--- src/rtl/cpu_sequencer.sv ---
// Multi-cycle instruction sequencer: FETCH/DECODE/EXECUTE/WRITEBACK with a fetch
// timeout that parks the core in HALT with a sticky fault flag.
module cpu_sequencer #(
  parameter int unsigned TIMEOUT = 15
) (
  input  logic        clk,
  input  logic        reset,
  input  logic        start,
  input  logic        mem_ready,
  input  logic [31:0] instr,
  input  logic [31:0] alu_result,
  input  logic        alu_neg,
  input  logic        alu_zero,
  output logic        mem_read,
  output logic        pc_en,
  output logic [31:0] ir,
  output logic [3:0]  alu_op,
  output logic [31:0] res_q,
  output logic [1:0]  flags_q,
  output logic        res_valid,
  output logic        halted,
  output logic        fault,
  output logic [15:0] instr_count,
  output logic [2:0]  dbg_state
);

  typedef enum logic [2:0] {
    S_IDLE      = 3'd0,
    S_FETCH     = 3'd1,
    S_DECODE    = 3'd2,
    S_EXECUTE   = 3'd3,
    S_WRITEBACK = 3'd4,
    S_HALT      = 3'd5
  } state_e;

  localparam logic [7:0] WAIT_LAST = 8'(TIMEOUT - 1);

  state_e      state_q;
  logic [7:0]  wait_q;
  logic [31:0] ir_q;
  logic [3:0]  alu_op_q;
  logic [31:0] result_q;
  logic [1:0]  flag_q;
  logic [15:0] count_q;
  logic        fault_q;

  always_ff @(posedge clk) begin
    if (!reset) begin
      state_q  <= S_IDLE;
      wait_q   <= 8'd0;
      ir_q     <= 32'd0;
      alu_op_q <= 4'd0;
      result_q <= 32'd0;
      flag_q   <= 2'd0;
      count_q  <= 16'd0;
      fault_q  <= 1'b0;
    end else begin
      case (state_q)
        S_IDLE: begin
          if (start) state_q <= S_FETCH;
        end
        S_FETCH: begin
          if (mem_ready) begin
            ir_q    <= instr;
            wait_q  <= 8'd0;
            state_q <= S_DECODE;
          end else if (wait_q == WAIT_LAST) begin
            // The cycle that would reach TIMEOUT waits is the last one spent in FETCH.
            wait_q  <= 8'd0;
            fault_q <= 1'b1;
            state_q <= S_HALT;
          end else begin
            wait_q <= wait_q + 8'd1;
          end
        end
        S_DECODE: begin
          alu_op_q <= ir_q[31:28];
          if (ir_q[31:28] == 4'hF) state_q <= S_HALT;
          else                     state_q <= S_EXECUTE;
        end
        S_EXECUTE: begin
          state_q <= S_WRITEBACK;
        end
        S_WRITEBACK: begin
          result_q <= alu_result;
          flag_q   <= {alu_neg, alu_zero};
          if (count_q != 16'hFFFF) count_q <= count_q + 16'd1;
          state_q  <= S_FETCH;
        end
        S_HALT: begin
          if (start) begin
            fault_q <= 1'b0;
            state_q <= S_FETCH;
          end
        end
        default: state_q <= S_IDLE;
      endcase
    end
  end

  assign mem_read    = (state_q == S_FETCH);
  assign pc_en       = (state_q == S_WRITEBACK);
  assign res_valid   = (state_q == S_WRITEBACK);
  assign halted      = (state_q == S_HALT);
  assign ir          = ir_q;
  assign alu_op      = alu_op_q;
  assign res_q       = result_q;
  assign flags_q     = flag_q;
  assign fault       = fault_q;
  assign instr_count = count_q;
  assign dbg_state   = state_q;

endmodule

--- config.mk ---
export PLATFORM = ihp-sg13g2
export DESIGN_NAME = cpu_sequencer
export DESIGN_NICKNAME = d
export VERILOG_FILES = /design/src/rtl/cpu_sequencer.sv
export SDC_FILE = /design/constraint.sdc
export NUM_CORES = 1
export LEC_CHECK = 0
export ABC_AREA = 1
export BUFFER_PORTS_ARGS = -buffer_cell sg13g2_buf_4
export CAP_MARGIN = 20
export CORE_MARGIN = 20
export CORE_UTILIZATION = 35
export CTS_BUF_LIST = sg13g2_buf_4 sg13g2_buf_8
export CTS_CLUSTER_DIAMETER = 150
export DETAILED_ROUTE_END_ITERATION = 12
export HOLD_SLACK_MARGIN = 0.06
export PLACE_DENSITY = 0.63
export REMOVE_ABC_BUFFERS = 1
export SYNTH_ARGS = -nofsm -noshare
export SYNTH_HDL_FRONTEND = slang
export SYNTH_SLANG_ARGS = --single-unit
export TNS_END_PERCENT = 100
--- constraint.sdc ---
create_clock -name clk -period 2.75 [get_ports clk]
set_clock_uncertainty 0.15 [all_clocks]
set_input_delay 0.55 -clock clk [delete_from_list [all_inputs] [get_ports clk]]
set_output_delay 0.55 -clock clk [all_outputs]
set_load 0.02 [all_outputs]
**Yosys cells after proc, flatten, opt, wreduce, memory -nomap -nowiden**

Cells that the tools add are included.

- Bits in registers: 98
- Input bits: 70
- Output and inout bits: 94
- Word-level logic and storage cells: 41

- $add $sub $neg: 2
- Equality and inequality tests: 13
- Mux-type cells: 11
- Reductions and logical operators: 7

Operator list:

| kind | number |
|---|---|
| $add A16 B1 Y16 const B | 1 |
| $mux W8 | 2 |
| $ne A16 B16 Y1 const B | 1 |
| $pmux W3 S5 | 1 |
| $mux W3 | 4 |
| $add A8 B1 Y8 const B | 1 |
| $eq A8 B4 Y1 const B | 1 |
| $eq A3 B2 Y1 const B | 2 |
| $eq A3 B3 Y1 const B | 2 |
| $reduce_and A2 Y1 | 3 |
| $eq A4 B4 Y1 const B | 1 |
| $ne A2 B1 Y1 const B | 2 |
| $ne A2 B2 Y1 const B | 2 |
| $reduce_and A4 Y1 | 1 |
| $eq A3 B1 Y1 const B | 1 |
| $logic_not A3 Y1 | 1 |
| $mux W1 | 3 |
| $ne A3 B2 Y1 const B | 1 |
| $pmux W1 S2 | 1 |
| $reduce_bool A2 Y1 | 1 |
| $reduce_or A2 Y1 | 1 |

**Depth between registers and ports, before layout**

Gate-level depths: netlist of run 1.

- Depth in word-level cells: 4
- Depth in mapped cells: 12
- Depth with buffers taken out: 11

**Least setup slack after synthesis of run 1**

Ideal clock, no wire load.

- Path type: flip-flop to output port
- Start: reg state_q[2], in the netlist dbg_state[2]
- End: out res_valid
- Arrival: 1093 ps
- Required time: 2050 ps
- Path slack: 957 ps
- Cell stages (with the launch flop): 7
- Path buffers: 4
- Cell sequence: dfrbpq_1 -> inv_1 -> nor3_1 -> buf_4 -> buf_1 -> buf_1 -> buf_1

- Word-level cells in the longest chain between the ends: 1

Ends and longest elaborated chain:

| what | line | RTL |
|---|---|---|
| start, declared | 38 | `state_e state_q;` |
| start signal, assigned | 49 | `state_q <= S_IDLE;` |
| start signal, assigned | 60 | `if (start) state_q <= S_FETCH;` |
| start signal, assigned | 66 | `state_q <= S_DECODE;` |
| $eq A3 B3 Y1 | -- |  |
| end, declared | 20 | `output logic res_valid,` |

No other way between the ends.

**Worst setup path in the final report of run 1**

- Start: reg state_q[2], in the netlist dbg_state[2]
- End: out res_valid

- Word-level cells in the longest chain between the ends: 1

Ends and longest elaborated chain:

| what | line | RTL |
|---|---|---|
| $eq A3 B3 Y1 | 103 | `assign res_valid = (state_q == S_WRITEBACK);` |

No other way between the ends.

==> qor.yml, run 1 <==
placement:
  dp.cells: 775
  place_congestion: 0.595
  place_area_mm2: 0.0112
  port_buffers: 163
  preCtsSetupSlack_ns: 0.727
  post-dp-hpwl_mm: 15.6
layout:
  finish.instance_area_mm2: 0.0117
  stdcell_count: 806
  syn_to_final_growth_pct: 43.6
  drive_above_1_share_pct: 24.6
  nFillCells: 1315
  final_core_util_pct: 52.2
  fin_nets: 864
  diodes: 0
synth:
  netlist_instances: 503
  syn_avg_cell_area_um2: 16.2
  synth_top_area_share_pct: 58.8
  synthDistinctLibCells: 27
  synth_most_common_cell: "inv_1"
  synthTopCellsByCount: "102 x inv_1, 98 x dfrbpq_1, 86 x a21oi_1"
  syn_area_mm2: 0.00816
  yosys_most_used_dff: "dfrbpq_1"
  ys_seq_elements: 98
  synth_warnings: 1
  synth_largest_area_cell: "dfrbpq_1"
  ys_seq_area_share_pct: 58.8
  synthTopCellsByArea: "dfrbpq_1 59%, a21oi_1 9.6%, o21ai_1 8.6%"
route:
  routed-wl-metal3_mm: 8.43
  vias_per_cell: 4.90
  drc: 0
  detail-route-antenna-nets: 0
  first_iter_violations: 237
  dr.pass1.iters: 4
  num_vias: 3949
  metal2_length_mm: 9.94
  wl_mm: 18.6
  metal4_length_um: 202
  post_drt_wl_per_cell_um: 23.0
worst_setup_path:
  worstPathMaxFanout: 6
  max_stage_delay_ns: 0.44
  cp-start-kind: "flip-flop"
  crit_required_ns: 2.05
  cp.arrival_ns: 1.41
  crit_buf_inv: 3
  critPathKind: "reg2out"
  critical_path.endpoint_type: "output pin"
  cp_top_family: "buffers and inverters"
  cpMaxStageDelayCell: "nor3_1"
  cp_cell_sequence: "inv_1 > nor3_1 > buf_1 > buf_4"
global_routing:
  overflow: 0
  grt_max_degree: 17
  antenna_found_initial: 0
  grt_pass1_wl_mm: 28.0
  first_global_vias: 4171
  grt.total_usage_pct: 6.76
sta:
  slew_headroom_pct: 78.6
  drv_fanout: 1
  hold_viol: 0
  setup_ws_ns: 0.639
  drv_slew: 0
  grt_setup_unrepaired: "false"
  fin_crit_ns: 2.11
  hold_ws_ns: 0.159
  fmax_mhz: 474
  setup_tns_ns: 0
  tightest_slew_ns: 0.537
  finalCritPeriodShare_pct: 76.8
  setup_violations: 0
clocking:
  clock_latency_ns: 0.23
  htreeDepth: 4
  ctsResizeCount: 0
  cts_setup_buffers: 0
  holdBufCountCts: 0
  clock_path_buffers: 2
  root_buffer: "buf_8"
  clkSinkCount: 98
  path_clk_slew_ns: 0.03
  cts_buffers: 17
  cts_tree: "built"
power:
  seqPwrFrac_pct: 58.9
  internal_power_mw: 3.04
  power.total_mw: 3.93
  p_per_area_mw_per_mm2: 335
  p_leak_nw: 737
  p_switching_mw: 0.884
  switching_share_pct: 22.5
  clkPwrFrac_pct: 20.9
  vdd_drop_max_v: 0.00409
  combPwrFrac_pct: 20.2
die:
  taps: 0
  fp.dieW_um: 193
  fp.dieArea_mm2: 0.0371
  initial_utilization_pct: 36.4
  die_y_um: 193
  num_rows: 39
  pin_count: 164
  core_mm2: 0.0224
outcome:
  failed_checks: "fanout limit"
  outcome: "finished with violations"
flow_run:
  cap_violations: 0
worst_hold_path:
  hold_path.class: "reg2reg"
## final cells by class
type	instances	area [um2]	area share, %
Clock inverter	14	76.2	0.650
Timing Repair Buffer	204	2670	22.8
Multi-Input combinational cell	271	2490	21.3
Inverter	104	570	4.86
Sequential cell	98	4800	41.0
Clock buffer	17	401	3.42
Tie cell	98	711	6.07
## worst reg2reg max path, stage by stage, from the launching register on
cell and delay, ns:
dfrbpq_1 0.21, nand2_2 0.08, nor3_2 0.11, nand4_1 0.17
nor3_2 0.13, nand3_1 0.18, nor3_2 0.13, nand3_1 0.30
buf_1 0.23, nand2_1 0.09, nand2_1 0.06, a21oi_1 0.07
## routing by layer
layer | global-route usage [%] | part of all wire (%)
Metal5 | 0 | 0
Metal4 | 0 | 1.1
Metal3 | 11.3 | 45
Metal2 | 16.3 | 54
## power by group through the flow
| stage | clock network, mW | registers (mW) | logic [mW] |
|---|---|---|---|
| 2_1_floorplan | 0 | 2.42 | 0.258 |
| 3_3_place_gp | 0 | 2.33 | 0.786 |
| 3_5_place_dp | 0 | 2.34 | 0.798 |
| 4_1_cts | 0.855 | 2.32 | 0.801 |
| 5_1_grt | 0.903 | 2.33 | 0.864 |
| 6_report | 0.821 | 2.31 | 0.792 |
## cell usage in the layout (no fill, tap or decap)
| master | n |
|---|---|
| nor4_1 | 4 |
| inv_1 | 116 |
| buf_4 | 163 |
| buf_2 | 1 |
| buf_1 | 40 |
| nand2_1 | 31 |
| a21oi_1 | 86 |
| a21oi_2 | 3 |
| buf_8 | 17 |
| xor2_1 | 1 |
| nor3_1 | 8 |
| xnor2_1 | 3 |
| and3_1 | 1 |
| o21ai_1 | 77 |
| nor2b_1 | 5 |
| nand4_1 | 2 |
| nor3_2 | 3 |
| nand3_1 | 9 |
| dfrbpq_1 | 98 |
| nor2_1 | 18 |
| nand2_2 | 9 |
| inv_2 | 2 |
| a22oi_1 | 2 |
| a221oi_1 | 5 |
| tiehi | 98 |
| and2_1 | 4 |
## cell families (layout without fill, tap and decap cells)
family | after synthesis | after routing | share of synthesized area (%)
AO/OA/AOI/OAI | 173 | 173 | 19.8
buffers and inverters | 133 | 339 | 10.6
flip-flops | 98 | 98 | 58.8
AND/OR/NAND/NOR | 94 | 94 | 10.0
XOR/XNOR | 4 | 4 | 0.711
other | 1 | 98 | 0.0889
## worst paths after layout
| kind | start | end | slack, ns | cells after the start |
|---|---|---|---|---|
| max | dbg_state[2]$_SDFFE_PN0P_ | res_valid | 0.64 | 4 |
| min | alu_op[2]$_SDFFE_PN0P_ | alu_op[2]$_SDFFE_PN0P_ | 0.16 | 2 |
| max reg2reg | instr_count[1]$_SDFFE_PN0P_ | instr_count[1]$_SDFFE_PN0P_ | 0.71 | 11 |
| min reg2reg | alu_op[2]$_SDFFE_PN0P_ | alu_op[2]$_SDFFE_PN0P_ | 0.16 | 2 |
## sequential cells by signal, indices dropped and copies added (netlist names)
register / cells
instr_count: 16
dbg_state: 3
flags_q: 2
res_q: 32
wait_q: 8
alu_op: 4
ir: 32
fault: 1
No activity file was read; power rests on OpenSTA's default activity.
==> run 2: changes to the inputs <==
--- a/config.mk
+++ b/config.mk
@@ -14,7 +14,7 @@
 export CTS_CLUSTER_DIAMETER = 150
 export DETAILED_ROUTE_END_ITERATION = 12
 export HOLD_SLACK_MARGIN = 0.06
-export PLACE_DENSITY = 0.63
+export PLACE_DENSITY = 0.65
 export REMOVE_ABC_BUFFERS = 1
 export SYNTH_ARGS = -nofsm -noshare
 export SYNTH_HDL_FRONTEND = slang
==> constraint.sdc (replaced) <==
create_clock -name clk -period 1.7 [get_ports clk]
set_clock_uncertainty 0.15 [all_clocks]
set_input_delay 0.34 -clock clk [delete_from_list [all_inputs] [get_ports clk]]
set_output_delay 0.34 -clock clk [all_outputs]
set_load 0.02 [all_outputs]
==> run 2 against run 1 <==
  * The run ends with fanout limit, setup timing unresolved
  * Wire length increased by 1.6%
  * Global-route usage increased by 0.31 points
  * Clock-buffer cell count did not move
  * Core utilization increased by 1.3 points
  * Worst setup slack worse by 0.70 ns
  * Flip-flop and latch count unchanged
  * Die area did not move
  * Critical path depth is 8 higher
  * Final area up 2.4%
  * Critical path type is now reg2reg
  * Largest cell class unchanged
==> qor.yml, run 2 (synthesis gave the netlist of run 1 again) <==
outcome:
  outcome: "finished with violations"
  failed_checks: "fanout limit, setup timing"
clocking:
  path_clk_slew_ns: 0.03
  holdBufCountCts: 0
  cts_buffers: 17
  clock_path_buffers: 2
  cts_tree: "built"
  clkSinkCount: 98
  clock_latency_ns: 0.23
  root_buffer: "buf_8"
  htreeDepth: 4
route:
  metal2_length_mm: 9.63
  detail-route-antenna-nets: 0
  post_drt_wl_per_cell_um: 22.8
  routed-wl-metal3_mm: 8.90
  top_layer: "Metal4"
  num_vias: 4068
  metal4_length_um: 335
  wl_mm: 18.9
  vias_per_cell: 4.92
  drc: 0
  dr.pass1.iters: 4
  first_iter_violations: 157
layout:
  syn_to_final_growth_pct: 47.1
  finish.instance_area_mm2: 0.0120
  final_common_cell: "buf_4"
  nFillCells: 1289
  drive_above_1_share_pct: 26.8
  fin_nets: 885
  diodes: 0
  final_cell_mix: "165 x buf_4, 115 x inv_1, 98 x tiehi"
power:
  p_per_area_mw_per_mm2: 535
  vdd_drop_max_v: 0.0146
  p_leak_nw: 728
die:
  fp.dieW_um: 193
  pin_count: 164
  fp.dieArea_mm2: 0.0371
  taps: 0
  core_mm2: 0.0224
  num_rows: 39
  initial_utilization_pct: 36.4
  die_y_um: 193
placement:
  preCtsSetupSlack_ns: 0.00516
  post-dp-hpwl_mm: 15.5
  place_congestion: 0.583
  place_area_mm2: 0.0114
  port_buffers: 163
worst_setup_path:
  r2r_end: "instr_count[0]$_SDFFE_PN0P_"
  r2r_slack_ns: -0.06
  crit_required_ns: 1.67
  worstPathMaxFanout: 5
  cp_cell_sequence: "nand2_2 > nor3_2 > nand4_1 > nor3_2 > nand3_1 > nor3_2 > nand3_1 > buf_4 > buf_8 > nand2_2 > buf_1 > a21oi_1"
  cp.arrival_ns: 1.73
  rr_startpoint: "instr_count[0]$_SDFFE_PN0P_"
  cp-start-kind: "flip-flop"
  crit_top_cell: "nor3_2"
  r2r_cells: 12
  cpMaxStageDelayCell: "dfrbpq_2"
  critPathKind: "reg2reg"
  critical_path.endpoint_type: "flip-flop"
  max_stage_delay_ns: 0.20
sta:
  tightest_slew_ns: 0.257
  hold_viol: 0
  fin_crit_ns: 1.76
  drv_slew: 0
  grt_setup_unrepaired: "true"
  drv_fanout: 1
  setup_tns_ns: -0.514
  finalCritPeriodShare_pct: 104
  slew_headroom_pct: 89.8
  fmax_mhz: 568
  setup_ws_ns: -0.0601
  setup_violations: 14
worst_hold_path:
  hold_path.class: "in2reg"
  min_from: "alu_result[26]"
  hold_depth: 3
  min_to: "res_q[26]$_SDFFE_PN0P_"
global_routing:
  grt.total_usage_pct: 7.07
  grt_max_degree: 17
  grt_pass1_wl_mm: 29.1
  overflow: 0
  antenna_found_initial: 0
  first_global_vias: 4372
flow_run:
  cap_violations: 0
[run 2: worst max-delay path, delay by kind of cell, from the launching register on]
family	cells	cell delay (ns)
flops	1	0.20
buf+inv	3	0.27
compound gates	1	0.05
simple gates	8	0.97
[run 2: layout make-up]
type                    instances  area, um2  area share, %
repair buffers                225       2910           24.2
clock buffers                  17        401           3.34
tie cells                      98        711           5.93
flip-flops and latches         98       4800           40.0
inverters                     104        572           4.76
clock inverters                14       76.2          0.635
multi-input cells             271       2530           21.1
[run 2: metrics by stage]
step | hold slack [ns] | power (mW) | cells | util [%]
after floorplan | 0.140 | 4.34 | 571 | -
after global routing | 0.0927 | 6.72 | 827 | 53.5
final | 0.116 | 6.42 | 827 | 53.5
after detailed placement | 0.148 | 5.11 | 788 | 50.8
after CTS | 0.0967 | 6.49 | 820 | 52.9
after global placement | 0.133 | 5.08 | 788 | 50.8
[run 2: worst max-delay path by stage]
stage                                startpoint                           to  slack, ns  cells after the start
finish              instr_count[0]$_SDFFE_PN0P_  instr_count[0]$_SDFFE_PN0P_      -0.06                     12
global route        instr_count[0]$_SDFFE_PN0P_  instr_count[7]$_SDFFE_PN0P_      -0.19                     12
CTS                 instr_count[1]$_SDFFE_PN0P_  instr_count[7]$_SDFFE_PN0P_      0.009                     11
detailed placement  instr_count[1]$_SDFFE_PN0P_  instr_count[7]$_SDFFE_PN0P_      0.005                     11
global placement    instr_count[1]$_SDFFE_PN0P_  instr_count[1]$_SDFFE_PN0P_       0.05                     11
floorplan             dbg_state[2]$_SDFFE_PN0P_  instr_count[6]$_SDFFE_PN0P_      -2.51                      6
[run 2: where the power goes]
group	total, mW	switching (mW)	internal [mW]
Sequential	3.74	0.142	3.59
Combinational	1.33	0.712	0.615
Clock	1.36	0.604	0.754
Total	6.42	1.46	4.96
[run 2: routing by layer]
| metal | global-route usage, % | up-vias |
|---|---|---|
| Metal3 | 12.1 | 34 |
| Metal2 | 16.7 | 1789 |
| Metal1 | - | 2245 |
| Metal5 | 0 | - |
| Metal4 | 0 | 0 |
[run 2: timing repair]
action / in CTS / in global routing
hold endpoints to repair: 0 / 0
gates resized for setup: 0 / 15
pin swaps: 1 / 6
setup buffers: 1 / 7
endpoints found under the setup margin: 8 / 17
==> run 3: changes to the inputs <==
--- a/config.mk
+++ b/config.mk
@@ -14,7 +14,7 @@
 export CTS_CLUSTER_DIAMETER = 150
 export DETAILED_ROUTE_END_ITERATION = 12
 export HOLD_SLACK_MARGIN = 0.06
-export PLACE_DENSITY = 0.65
+export PLACE_DENSITY_LB_ADDON = 0.1
 export REMOVE_ABC_BUFFERS = 1
 export SYNTH_ARGS = -nofsm -noshare
 export SYNTH_HDL_FRONTEND = slang
==> constraint.sdc (replaced) <==
create_clock -name clk -period 1.6 [get_ports clk]
set_clock_uncertainty 0.15 [all_clocks]
set_input_delay 0.32 -clock clk [delete_from_list [all_inputs] [get_ports clk]]
set_output_delay 0.32 -clock clk [all_outputs]
set_load 0.02 [all_outputs]
==> run 3 against run 2 <==
  * The flow still finishes with violations (fanout limit, setup timing)
  * Flip-flop and latch count stayed put
  * Register-to-register slack about the same
  * Critical path depth is the same
  * First-iteration DRC count is 25% lower
  * Die area unchanged
  * Final cell count increased by 1.2%
  * Critical path type unchanged
  * Critical endpoint is now instr_count[7]$_SDFFE_PN0P_
==> qor.yml, run 3 (synthesis gave the netlist of run 1 again) <==
placement:
  preCtsSetupSlack_ns: -0.0302
  place_area_mm2: 0.0114
  post-dp-hpwl_mm: 15.3
  dp.cells: 792
  port_buffers: 163
  place_congestion: 0.570
sta:
  finalCritPeriodShare_pct: 104
  fmax_mhz: 599
  drv_slew: 0
  grt_setup_unrepaired: "true"
  setup_ws_ns: -0.0694
  hold_ws_ns: 0.0978
  setup_violations: 14
  fin_crit_ns: 1.67
  tightest_slew_ns: 0.288
  slew_headroom_pct: 88.5
  setup_tns_ns: -0.664
  hold_viol: 0
  drv_fanout: 1
worst_setup_path:
  max_stage_delay_ns: 0.20
  cp-start-kind: "flip-flop"
  worstPathMaxFanout: 8
  cp.arrival_ns: 1.63
  r2r_slack_ns: -0.07
  rr_startpoint: "instr_count[2]$_SDFFE_PN0P_"
  cpMaxStageDelayCell: "dfrbpq_2"
  critPathKind: "reg2reg"
  r2r_cells: 12
  critical_path.endpoint_type: "flip-flop"
  crit_required_ns: 1.56
  cp_cell_sequence: "inv_4 > nor3_2 > nand4_1 > nor3_2 > nand3_1 > nor3_2 > nand3_1 > buf_2 > buf_8 > nand3_1 > nand2_1 > nor2b_1"
  r2r_end: "instr_count[7]$_SDFFE_PN0P_"
layout:
  final_common_cell: "buf_4"
  finish.instance_area_mm2: 0.0121
  drive_above_1_share_pct: 29.4
  diodes: 0
  final_core_util_pct: 54.1
  fin_nets: 895
  syn_to_final_growth_pct: 48.6
  final_cell_mix: "165 x buf_4, 114 x inv_1, 98 x tiehi"
  stdcell_count: 837
  nFillCells: 1291
route:
  wl_mm: 18.7
  vias_per_cell: 4.88
  post_drt_wl_per_cell_um: 22.4
  first_iter_violations: 118
  dr.pass1.iters: 4
  drc: 0
  detail-route-antenna-nets: 0
  num_vias: 4086
clocking:
  htreeDepth: 4
  path_clk_slew_ns: 0.03
  cts_tree: "built"
  cts_buffers: 17
  clock_path_buffers: 2
  clkSinkCount: 98
  clock_latency_ns: 0.23
  holdBufCountCts: 0
  root_buffer: "buf_8"
die:
  pin_count: 164
  core_mm2: 0.0224
  num_rows: 39
  fp.dieW_um: 193
  die_y_um: 193
  initial_utilization_pct: 36.4
  taps: 0
  fp.dieArea_mm2: 0.0371
outcome:
  outcome: "finished with violations"
  failed_checks: "fanout limit, setup timing"
power:
  p_leak_nw: 718
  power.total_mw: 6.80
  p_per_area_mw_per_mm2: 561
  vdd_drop_max_v: 0.0132
global_routing:
  first_global_vias: 4294
  antenna_found_initial: 0
  grt_pass1_wl_mm: 28.5
  top_usage_layer: "Metal2"
  gr-usage-metal2_pct: 16.8
  grt_max_degree: 17
  use_metal4_pct: 0
  metal3_usage_pct: 11.3
  grt.total_usage_pct: 6.88
  overflow: 0
worst_hold_path:
  hold_path.class: "in2reg"
  min_from: "instr[11]"
  min_to: "ir[11]$_SDFFE_PN0P_"
  hold_depth: 3
flow_run:
  cap_violations: 0
[run 3: cell types whose count changed in the layout (fill, tap and decap cells not counted), moves of 3 or more]
cell / before / now
a21oi_1: 83 / 80
a21oi_2: 6 / 9
buf_2: 7 / 17
nand2_1: 26 / 20
nand2_2: 14 / 20
nor2_1: 18 / 15
nor2_2: 0 / 3
[run 3: final cells by class]
cell class	count	area [um2]	share of cell area (%)
sequential	98	4810	39.6
timing repair buffer	235	2970	24.5
multi-input combinational	271	2590	21.3
tie	98	711	5.86
inverter	104	581	4.79
clock buffer	17	401	3.31
clock inverter	14	76.2	0.628
[run 3: per-layer routing]
layer,wire (um),vias up
Metal5,0,-
Metal4,283,0
Metal3,8340,56
Metal2,10100,1761
Metal1,-,2269
[run 3: how the worst max path moves through the flow]
stage / slack (ns) / start / end / depth (start not counted)
floorplan: -2.61 / dbg_state[2]$_SDFFE_PN0P_ / instr_count[6]$_SDFFE_PN0P_ / 6
global placement: 0.03 / instr_count[2]$_SDFFE_PN0P_ / instr_count[1]$_SDFFE_PN0P_ / 11
detailed placement: -0.03 / instr_count[3]$_SDFFE_PN0P_ / instr_count[10]$_SDFFE_PN0P_ / 11
CTS: 0.003 / instr_count[3]$_SDFFE_PN0P_ / instr_count[1]$_SDFFE_PN0P_ / 11
global route: -0.23 / instr_count[1]$_SDFFE_PN0P_ / instr_count[7]$_SDFFE_PN0P_ / 12
finish: -0.07 / instr_count[2]$_SDFFE_PN0P_ / instr_count[7]$_SDFFE_PN0P_ / 12
[run 3: worst max-delay path, delay by kind of cell, from the launching register on]
family	cells	cell delay [ns]
buf+inv	3	0.24
flops	1	0.20
simple gates	9	0.95
[run 3: where the power goes]
part	switching [mW]	internal (mW)	total, mW
Sequential	0.149	3.82	3.97
Combinational	0.755	0.651	1.41
Clock	0.627	0.801	1.43
Total	1.53	5.27	6.80
[run 3: repair_timing]
item / CTS / global route
pin swaps: 1 / 3
setup endpoints to repair: 10 / 39
resized for setup: 1 / 34
setup buffers: 9 / 6
hold endpoints to repair: 0 / 0
